### src/rtl/mp_alu_seq.sv
// Multi-precision sequencer for the 8-bit ALU: runs one W-bit ADD/SUB/SL/SR as a chain of
// byte operations, passing SC_OUT of each byte into SC_IN of the next.
module mp_alu_seq #(
  parameter int unsigned NBYTES = 2
) (
  input  logic                  CLK,
  input  logic                  RST_N,
  input  logic                  start,
  input  logic [1:0]            cmd,
  input  logic [8*NBYTES-1:0]   op_a,
  input  logic [8*NBYTES-1:0]   op_b,
  input  logic                  shift_in,
  input  logic [7:0]            alu_out,
  input  logic                  alu_sc_out,
  output logic [3:0]            alu_op,
  output logic [7:0]            alu_acc,
  output logic [7:0]            alu_in,
  output logic                  alu_sc_in,
  output logic                  alu_reg_exe,
  output logic                  alu_imm_exe,
  output logic                  alu_reg_to_acc,
  output logic                  alu_acc_to_reg,
  output logic [8*NBYTES-1:0]   result,
  output logic                  carry,
  output logic                  zero,
  output logic                  busy,
  output logic                  done
);

  localparam int unsigned W    = 8 * NBYTES;
  localparam int unsigned IdxW = (NBYTES > 1) ? $clog2(NBYTES) : 1;
  localparam logic [IdxW-1:0] LastIdx = IdxW'(NBYTES - 1);
  localparam logic [IdxW-1:0] IdxOne  = IdxW'(1);

  typedef enum logic [1:0] {
    CmdAdd = 2'b00,
    CmdSub = 2'b01,
    CmdSl  = 2'b10,
    CmdSr  = 2'b11
  } cmd_e;

  typedef enum logic [3:0] {
    AluAdd = 4'h0,
    AluSub = 4'h1,
    AluSl  = 4'h2,
    AluSr  = 4'h3
  } alu_op_e;

  typedef enum logic [1:0] {
    StIdle,
    StExec,
    StDone
  } state_e;

  state_e          state_q, state_d;
  cmd_e            cmd_q, cmd_d;
  logic [W-1:0]    a_q, a_d;
  logic [W-1:0]    b_q, b_d;
  logic [IdxW-1:0] idx_q, idx_d;
  logic            cy_q, cy_d;
  logic [W-1:0]    result_q, result_d;
  logic            carry_q, carry_d;
  logic            zero_q, zero_d;
  logic            busy_q, busy_d;
  logic            done_q, done_d;

  logic [7:0]      a_byte;
  logic [7:0]      b_byte;
  logic            last_byte;

  assign a_byte = a_q[{idx_q, 3'b000} +: 8];
  assign b_byte = b_q[{idx_q, 3'b000} +: 8];

  // SR walks MSB to LSB, everything else LSB to MSB.
  assign last_byte = (cmd_q == CmdSr) ? (idx_q == '0) : (idx_q == LastIdx);

  always_comb begin
    state_d  = state_q;
    cmd_d    = cmd_q;
    a_d      = a_q;
    b_d      = b_q;
    idx_d    = idx_q;
    cy_d     = cy_q;
    result_d = result_q;
    carry_d  = carry_q;
    zero_d   = zero_q;

    unique case (state_q)
      StIdle, StDone: begin
        if (start) begin
          state_d = StExec;
          cmd_d   = cmd_e'(cmd);
          a_d     = op_a;
          b_d     = op_b;
          unique case (cmd_e'(cmd))
            CmdAdd: begin
              idx_d = '0;
              cy_d  = 1'b0;
            end
            CmdSub: begin
              idx_d = '0;
              cy_d  = 1'b1;
            end
            CmdSl: begin
              idx_d = '0;
              cy_d  = shift_in;
            end
            CmdSr: begin
              idx_d = LastIdx;
              cy_d  = shift_in;
            end
          endcase
        end else begin
          state_d = StIdle;
        end
      end
      StExec: begin
        result_d[{idx_q, 3'b000} +: 8] = alu_out;
        cy_d = alu_sc_out;
        if (last_byte) begin
          state_d = StDone;
          carry_d = alu_sc_out;
          zero_d  = (result_d == '0);
        end else begin
          idx_d = (cmd_q == CmdSr) ? (idx_q - IdxOne) : (idx_q + IdxOne);
        end
      end
      default: state_d = StIdle;
    endcase

    busy_d = (state_d == StExec);
    done_d = (state_d == StDone);
  end

  always_ff @(posedge CLK or negedge RST_N) begin
    if (!RST_N) begin
      state_q  <= StIdle;
      cmd_q    <= CmdAdd;
      a_q      <= '0;
      b_q      <= '0;
      idx_q    <= '0;
      cy_q     <= 1'b0;
      result_q <= '0;
      carry_q  <= 1'b0;
      zero_q   <= 1'b0;
      busy_q   <= 1'b0;
      done_q   <= 1'b0;
    end else begin
      state_q  <= state_d;
      cmd_q    <= cmd_d;
      a_q      <= a_d;
      b_q      <= b_d;
      idx_q    <= idx_d;
      cy_q     <= cy_d;
      result_q <= result_d;
      carry_q  <= carry_d;
      zero_q   <= zero_d;
      busy_q   <= busy_d;
      done_q   <= done_d;
    end
  end

  // SUB is issued as ADD of ~B with the carry chain seeded to 1.
  always_comb begin
    alu_op      = AluAdd;
    alu_acc     = 8'h00;
    alu_in      = 8'h00;
    alu_sc_in   = 1'b0;
    alu_reg_exe = 1'b0;
    if (state_q == StExec) begin
      alu_sc_in   = cy_q;
      alu_reg_exe = 1'b1;
      unique case (cmd_q)
        CmdAdd: begin
          alu_acc = a_byte;
          alu_in  = b_byte;
        end
        CmdSub: begin
          alu_acc = a_byte;
          alu_in  = ~b_byte;
        end
        CmdSl: begin
          alu_op = AluSl;
          alu_in = a_byte;
        end
        CmdSr: begin
          alu_op = AluSr;
          alu_in = a_byte;
        end
      endcase
    end
  end

  assign alu_imm_exe    = 1'b0;
  assign alu_reg_to_acc = 1'b0;
  assign alu_acc_to_reg = 1'b0;

  assign result = result_q;
  assign carry  = carry_q;
  assign zero   = zero_q;
  assign busy   = busy_q;
  assign done   = done_q;

  a_busy_done_excl: assert property (@(posedge CLK) disable iff (!RST_N) !(busy && done));
  a_no_sub_op:      assert property (@(posedge CLK) disable iff (!RST_N) alu_op != AluSub);

endmodule

### config.mk
export PLATFORM = asap7
export DESIGN_NAME = mp_alu_seq
export DESIGN_NICKNAME = d
export VERILOG_FILES = /design/src/rtl/mp_alu_seq.sv
export SDC_FILE = /design/constraint.sdc
export NUM_CORES = 1
export LEC_CHECK = 0
export BUFFER_PORTS_ARGS = -buffer_cell BUFx2_ASAP7_75t_R
export CAP_MARGIN = 25
export CORE_MARGIN = 1.2
export CORE_UTILIZATION = 40
export CORNER = BC
export DETAILED_ROUTE_END_ITERATION = 10
export PLACE_DENSITY = 0.64
export SETUP_SLACK_MARGIN = 20.0
export SLEW_MARGIN = 20
export SYNTH_ARGS = -nofsm -noshare
export SYNTH_HDL_FRONTEND = slang
export SYNTH_SLANG_ARGS = --single-unit
### constraint.sdc
# times in ps, capacitances in fF
create_clock -name CLK -period 174 [get_ports CLK]
set_input_delay 26.1 -clock CLK [delete_from_list [all_inputs] [get_ports CLK]]
set_output_delay 26.1 -clock CLK [all_outputs]
set_load 1 [all_outputs]
== After elaboration in Yosys (flattened, before gate mapping) ==
Cells that the tools add are included.

* Register bits after elaboration: 58
* Bits in latches: 0
* Bits in writable memories: 0
* Bits in read-only memories: 0
* Input bits: 47
* Output and inout bits: 45
* Memories: 0

* $add $sub $neg: 3
* $mul: 0
* Div/mod/pow operators: 0
* $lt $le $gt $ge: 0
* Equal/unequal tests: 12
* Shift operators: 4
* Multiplexer cells: 21
* Bitwise logic cells: 2
* Reductions and logical operators: 14

{| class="wikitable"
|+ Operators with widths
! cell !! count
|-
| $shiftx 16x5->8 || 2
|-
| $mux 8 || 3
|-
| $pmux 8 s3 || 1
|-
| $bwmux 16 || 1
|-
| $logic_not 16->1 || 1
|-
| $shift 8x6->16 const A || 1
|-
| $shiftx 8x6->16 || 1
|-
| $eq 2x2->1 const B || 6
|-
| $eq 2x1->1 const B || 4
|-
| $mux 1 || 8
|-
| $not 8->8 || 1
|-
| $pmux 2 s2 || 2
|-
| $reduce_or 2->1 || 4
|-
| $logic_not 2->1 || 3
|-
| $neg 4->6 || 1
|-
| $pmux 1 s2 || 3
|-
| $reduce_and 2->1 || 3
|-
| $mux 2 || 2
|-
| $ne 2x2->1 const B || 2
|-
| $pmux 1 s3 || 1
|-
| $reduce_and 3->1 || 1
|-
| $reduce_or 3->1 || 1
|-
| $reduce_bool 2->1 || 1
|-
| $add 1x1->1 const B || 1
|-
| 2 further kinds || 2
|}

== Longest topological paths before layout ==
Gate-level depths: netlist of run 1.

* Depth in word-level cells: 5
* Gate-level depth with buffers: 7

== Worst setup path before layout of run 1 ==
No wires, ideal clock.

* Path kind: reg-to-output
* From: register idx_q
* To: output alu_in[1]
* Data arrival time: 155.0 ps
* Required time: 147.9 ps
* Slack: -7.0 ps
* Stages on the path, launching flop included: 8
* Buffers on the path: 2
* Path through: DFFASRHQNx1 BUFx6f BUFx12f AND2x4 AO21x1 XOR2x1 AO21x1 AND2x4

* Word-level cells in the longest chain between the ends: 4

{| class="wikitable"
|+ Ends and longest elaborated chain
! what !! line !! source
|-
| start: declaration || 59 || <nowiki>logic [IdxW-1:0] idx_q, idx_d;</nowiki>
|-
| start signal: assignment || 153 || <nowiki>idx_q <= idx_d;</nowiki>
|-
| $shiftx 16x5->8 || 72 || <nowiki>assign b_byte = b_q[{idx_q, 3'b000} +: 8];</nowiki>
|-
| $not 8->8 || 180 || <nowiki>alu_in = ~b_byte;</nowiki>
|-
| $pmux 8 s3 * || 173 || <nowiki>unique case (cmd_q)</nowiki>
|-
| $mux 8 * || 170 || <nowiki>if (state_q == StExec) begin</nowiki>
|-
| end: declaration || 17 || <nowiki>output logic [7:0] alu_in,</nowiki>
|}

Mark *: on every way between the ends. The rest lies on a longest branch, timed or not.

== Worst setup path after layout of run 1 ==
* From: register idx_q
* To: output alu_in[0]

Same word-level chain as after synthesis.

==> results of run 1 <==
## worst max-delay path, stage by stage (launching register included)
cell and delay, ps:
DFFASRHQNx1 57, BUFx3 22, AND2x4 15, AO21x1 17, XOR2x2 24, AO21x1 15
AND2x2 15, BUFx3 12
## cell families (layout without fill, tap and decap cells)
kind of cell	after synthesis	in the layout	share of synthesized area (%)
buffers and inverters	59	240	8.52
AO/OA/AOI/OAI	84	84	17.3
AND/OR/NAND/NOR	113	114	23.0
XOR/XNOR	9	9	3.28
other	2	61	0.197
flip-flops	56	56	47.7
## metrics by stage
step,TNS [ps],worst slack [ps],instances,hold slack [ps]
6_report,-1143,-75.2,640,1.27
5_1_grt,-1276,-79.6,640,-0.0446
4_1_cts,-1084,-72.1,620,0.0389
3_5_place_dp,-208,-23.2,543,39.4
3_3_place_gp,-175,-22.1,543,38.9
2_1_floorplan,-7.04,-7.04,382,9.20
## worst max-delay path by stage
stage	end	cells past startpoint	from	slack, ps
floorplan	alu_in[1]	7	idx_q	-7
global placement	alu_in[7]	8	idx_q	-22
detailed placement	alu_in[1]	8	idx_q	-23
CTS	alu_in[6]	7	idx_q	-72
global route	alu_in[7]	8	idx_q	-80
finish	alu_in[0]	7	idx_q	-75
## Yosys cell counts, types with 2 or more instances
cell         number  area, um2
OR3x1             3      0.262
XOR2x2            7       1.12
NOR2x1           32       2.80
AO21x1           67       5.86
AND2x2           31       2.71
BUFx6f            2      0.292
AND2x4            2      0.292
AND3x1           23       2.01
OA21x2           12       1.22
BUFx2            17       1.24
NAND2x1          12       1.05
AND4x1            3      0.306
OR4x1             3      0.306
DFFASRHQNx1      56       21.2
INVx1            32       1.40
BUFx3             3      0.262
## state kept, by name, indices dropped and copies added (netlist names)
register,cells
zero,1
state_q,1
cy_q,1
cmd_q,2
carry,1
result,16
b_q,16
a_q,16
idx_q,1
done,1
## timing repair
| item | in CTS | in global routing |
|---|---|---|
| setup endpoints to repair | 45 | 78 |
| pin swaps | 11 | 16 |
| cloned | 5 | 2 |
| setup buffers | 10 | 8 |
| gates resized for setup | 35 | 49 |
| hold buffers | 54 | 10 |
| endpoints found under the hold margin | 63 | 10 |
## routing by layer
| metal | GRT usage (%) | vias to the layer above | share of wire (%) |
|---|---|---|---|
| M2 | 17.5 | 2012 | 35 |
| M5 | 2.55 | 2 | 5.1 |
| M7 | 0 | - | 0 |
| M6 | 0 | 0 | 0 |
| M3 | 15.3 | 264 | 49 |
| M4 | 2.24 | 69 | 11 |
| M1 | - | 1454 | - |
## power groups by stage
stage,logic [mW],registers (mW),clock network [mW]
6_report,2.30,1.02,0.217
5_1_grt,2.39,1.03,0.230
4_1_cts,2.09,1.00,0.220
3_5_place_dp,1.88,1.02,0
3_3_place_gp,1.87,1.01,0
2_1_floorplan,1.49,0.997,0
## final cells by class
type / count / area, um2
Multi-Input combinational cell: 207 / 21.2
Inverter: 35 / 1.72
Sequential cell: 56 / 21.2
Clock inverter: 3 / 0.262
Tie cell: 61 / 2.67
Fill cell: 589 / 40.9
Timing Repair Buffer: 195 / 16.8
Tap cell: 76 / 2.22
Clock buffer: 5 / 0.365
Timing Repair inverter: 2 / 0.131
==> run metrics, run 1 <==
fmax 4010 MHz; standard-cell row count 38; combinational fraction of design power 65.1%; wire length on M3 533 um; register area share after synthesis 47.7%; period utilization 143%; full die area 168 um2; vias in the first global route 3447; Crit Path Category flip-flop to output pin; Clk pwr share 6.1%; DR pass1 iterations 4; Clk Latency, worst-skew pair 46 ps; Worst R2R Path Depth 7; DRC 0; Util after Layout 61.9%; status finished with violations; CTS Buffer Depth 2; minimum period implied by the final worst setup slack 249 ps; Max-Cap Viols 0; Hold Startpoint op_b[2]; Worst Path Required 148 ps; YS warnings 1; IO Count 92; All-Layer GR Usage 7.66%; Peak VDD IR 22.8 mV; area grow syn2layout 49.7%; number of diodes 0; clk_skew 5.88 ps; Nets 610; leakage 36.3 nW; design area 66.6 um2; reg-to-reg endpoint state_q[0]; Reg power frac 28.8%; Die W 12.9 um; R2R Path Start cmd_q[1]; R2R Setup Slk -12 ps; endpoint type of the worst setup path output pin; power density cells 53000 nW/um2; Int Pwr 2.22 mW; FF+latch count, synth 56; most frequent cells in the layout BUFx2 (143), AO21x1 (67), DFFASRHQNx1 (56), TIEHIx1 (56), BUFx3 (30); number of CTS-inserted buffers 5; Syn Inst Count 323; vias per inst 5.94; starting density of the core 41.4%; Net Sw Frac 37.1%; Synth async-reset ratio 100%; PortBufs 86; RSZ-0062 raised after global routing true; Worst-Margin Slew 65.1 ps; worst setup margin -75.2 ps; fraction of layout cells with a size suffix above 1 51.1%; WL M2 387 um; DP Area 55.9 um2; final setup fails 25; 1st-iter DRT viols 111; ys flop type DFFASRHQNx1; Vias 3801; final WL 1.10 mm; largest net degree at the start of global routing 24; total gr overflow 0; clock slew at reported path FFs 40 ps; Post-Syn Area 44.5 um2; Netlist cell types 34; violated checks negative setup slack; worst hold path class input port to flip-flop; Root Driver BUFx2; Critical Path Start Type flip-flop; Synth Area per Inst 0.138 um2; CTS tree done; Slew HR 79.7%; first-pass GRT wire length 1.64 mm; Worst Hold End b_q[2]; Post-DP HPWL 792 um; most common cell after layout, fill and taps aside BUFx2; Worst Path Arrival 223 ps; routed len/inst 1.71 um; WHS Path Cells 3; Psw 1.31 mW; Die Y 12.9 um; Final GP Congestion 0.568; Routed Antenna Nets 0; H-tree levels 2; Critical Path Fanout Max 3; Power Total 3.53 mW; Final Hold Vio Count 0; max-slew violation count 0; CTS Sinks 56; M4 WL 120 um; Core Region 107 um2
Note: power is estimated with default switching activity, not from simulation.
==> run 2, diff against run 1 <==
--- a/config.mk
+++ b/config.mk
@@ -12,7 +12,6 @@
 export CORNER = BC
 export DETAILED_ROUTE_END_ITERATION = 10
 export PLACE_DENSITY = 0.64
-export SETUP_SLACK_MARGIN = 20.0
 export SLEW_MARGIN = 20
 export SYNTH_ARGS = -nofsm -noshare
 export SYNTH_HDL_FRONTEND = slang
==> run metrics, run 2 (same netlist as run 1, synthesis figures left out) <==
status finished with violations (unchanged); violated checks negative setup slack (unchanged); FILL cells 582 (was 589); power density cells 54000 nW/um2 (was 53000 nW/um2); Post-DP HPWL 788 um (was 792 um); Crit Path Category flip-flop to output pin (unchanged); Core Region 107 um2 (unchanged); RSZ-0062 raised after global routing true (unchanged); Critical Path Start Type flip-flop (unchanged); standard-cell row count 38 (unchanged); fmax 4110 MHz (was 4010 MHz); endpoint type of the worst setup path output pin (unchanged); pre-CTS setup slack -16.7 ps (was -23.2 ps); Crit path largest cell delay 55 ps (was 57 ps); area occupied by multi-input gates 20.2 um2 (was 21.2 um2); vias in the first global route 3330 (was 3447); WHS Path Cells 3 (unchanged); starting density of the core 41.4% (unchanged); Die W 12.9 um (unchanged); minimum period implied by the final worst setup slack 244 ps (was 249 ps); final setup fails 24 (was 25); max-slew violation count 0 (unchanged); Routed Antenna Nets 0 (unchanged); Worst Path Required 148 ps (about the same); Peak VDD IR 19.8 mV (was 22.8 mV); most frequent cells in the layout BUFx2 (131), AO21x1 (67), DFFASRHQNx1 (56), TIEHIx1 (56) (was BUFx2 (143), AO21x1 (67), DFFASRHQNx1 (56), TIEHIx1 (56), BUFx3 (30)); Critical Path Fanout Max 5 (was 3); WL M2 392 um (was 387 um); clock slew at reported path FFs 37 ps (was 40 ps); Final GP Congestion 0.564 (was 0.568); clk_skew 4.29 ps (was 5.88 ps); CP Buf/Inv Count 2 (unchanged); full die area 168 um2 (unchanged); vias per inst 5.88 (was 5.94); 1st-iter DRT viols 60 (was 111); most common cell after layout, fill and taps aside BUFx2 (unchanged); CTS Sinks 56 (unchanged); worst setup margin -69.5 ps (was -75.2 ps); Final Hold Vio Count 0 (unchanged); cell count after placement 540 (was 543); largest net degree at the start of global routing 30 (was 24); All-Layer GR Usage 7.54% (was 7.66%); routed len/inst 1.71 um (about the same); crit path cell chain BUFx3 > AND2x2 > AO21x1 > XOR2x2 > AO21x1 > AND2x2 > BUFx2 (was BUFx3 > AND2x4 > AO21x1 > XOR2x2 > AO21x1 > AND2x2 > BUFx3); Worst Path Arrival 217 ps (was 223 ps); number of diodes 0 (unchanged); Slew HR 87.0% (was 79.7%); DR pass1 iterations 4 (unchanged); wire length on M3 515 um (was 533 um); reg-to-reg endpoint zero (was state_q[0]); Die Y 12.9 um (unchanged); R2R Setup Slk -7 ps (was -12 ps); IO Count 92 (unchanged); CTS tree done (unchanged); Worst Hold End b_q[3] (was b_q[2]); final cell count without fillers 619 (was 640); period utilization 140% (was 143%); H-tree levels 2 (unchanged); DRC 0 (unchanged); Max-Cap Viols 0 (unchanged); Root Driver BUFx2 (unchanged); CTS Buffer Depth 2 (unchanged); Nets 589 (was 610); fraction of layout cells with a size suffix above 1 47.1% (was 51.1%); Sequential Area 21.2 um2 (unchanged); number of CTS-inserted buffers 5 (unchanged); leakage 33.8 nW (was 36.3 nW); M4 WL 92 um (was 120 um); Worst R2R Path Depth 7 (unchanged); Top Family by Delay on Critical Path flip-flops (unchanged); first-pass GRT wire length 1.61 mm (was 1.64 mm); Clk Latency, worst-skew pair 44 ps (was 46 ps); worst hold path class input port to flip-flop (unchanged); final WL 1.06 mm (was 1.10 mm); Vias 3638 (was 3801); R2R Path Start idx_q (was cmd_q[1]); total gr overflow 0 (unchanged); Worst-Margin Slew 41.6 ps (was 65.1 ps); area grow syn2layout 43.2% (was 49.7%); slowest CP cell DFFASRHQNx1 (unchanged); Hold Startpoint op_b[3] (was op_b[2]); PortBufs 86 (unchanged)
## run 2: per-stage QoR
step	setup TNS (ps)	utilization, %	cell area (um2)	hold WS (ps)	power, mW
after floorplan	-7.05	-	47.1	9.20	2.48
after global placement	-144	51.6	55.4	30.0	2.86
after detailed placement	-164	51.6	55.4	30.8	2.88
after CTS	-1016	57.2	61.5	0.165	3.36
after global routing	-1218	59.3	63.7	0.0337	3.56
final	-1022	59.3	63.7	2.14	3.44
## run 2: layout make-up
type	count	share of cell area (%)
clock buffer	7	1.05
clock inverter	1	0.114
inverter	35	2.70
multi-input combinational	206	31.7
sequential	56	33.3
tap	76	3.48
tie	61	4.19
timing repair buffer	176	23.3
timing repair inverter	1	0.0916
## run 2: per-layer routing
metal / vias to the layer above / global-route usage (%) / share of wire (%)
M1: 1412 / - / -
M2: 1936 / 17.1 / 37
M3: 225 / 15.0 / 49
M4: 65 / 2.10 / 8.7
M5: 0 / 2.77 / 5.4
M6: 0 / 0 / 0
M7: - / 0 / 0
## run 2: worst min-delay path, stage by stage
cell	delay, ps
BUFx2	10
BUFx2	12
AO21x1	14
## run 2: worst max-delay path by stage
stage	endpoint	cells after the start	start
3_3_place_gp	alu_in[4]	6	idx_q
4_1_cts	alu_in[1]	7	idx_q
3_5_place_dp	alu_in[2]	8	idx_q
2_1_floorplan	alu_in[1]	7	idx_q
5_1_grt	alu_in[4]	8	idx_q
6_report	alu_in[6]	7	idx_q
## run 2: what timing repair did
action,in CTS,in global routing
setup endpoints to repair,30,40
setup buffers,10,4
cloned,1,1
endpoints found under the hold margin,51,15
gates resized for setup,51,15
pin swaps,8,7
hold buffers,41,15
## run 2: where the power goes
group,internal (mW),switching (mW)
clock network,0.0896,0.151
logic,1.28,0.910
registers,0.823,0.186
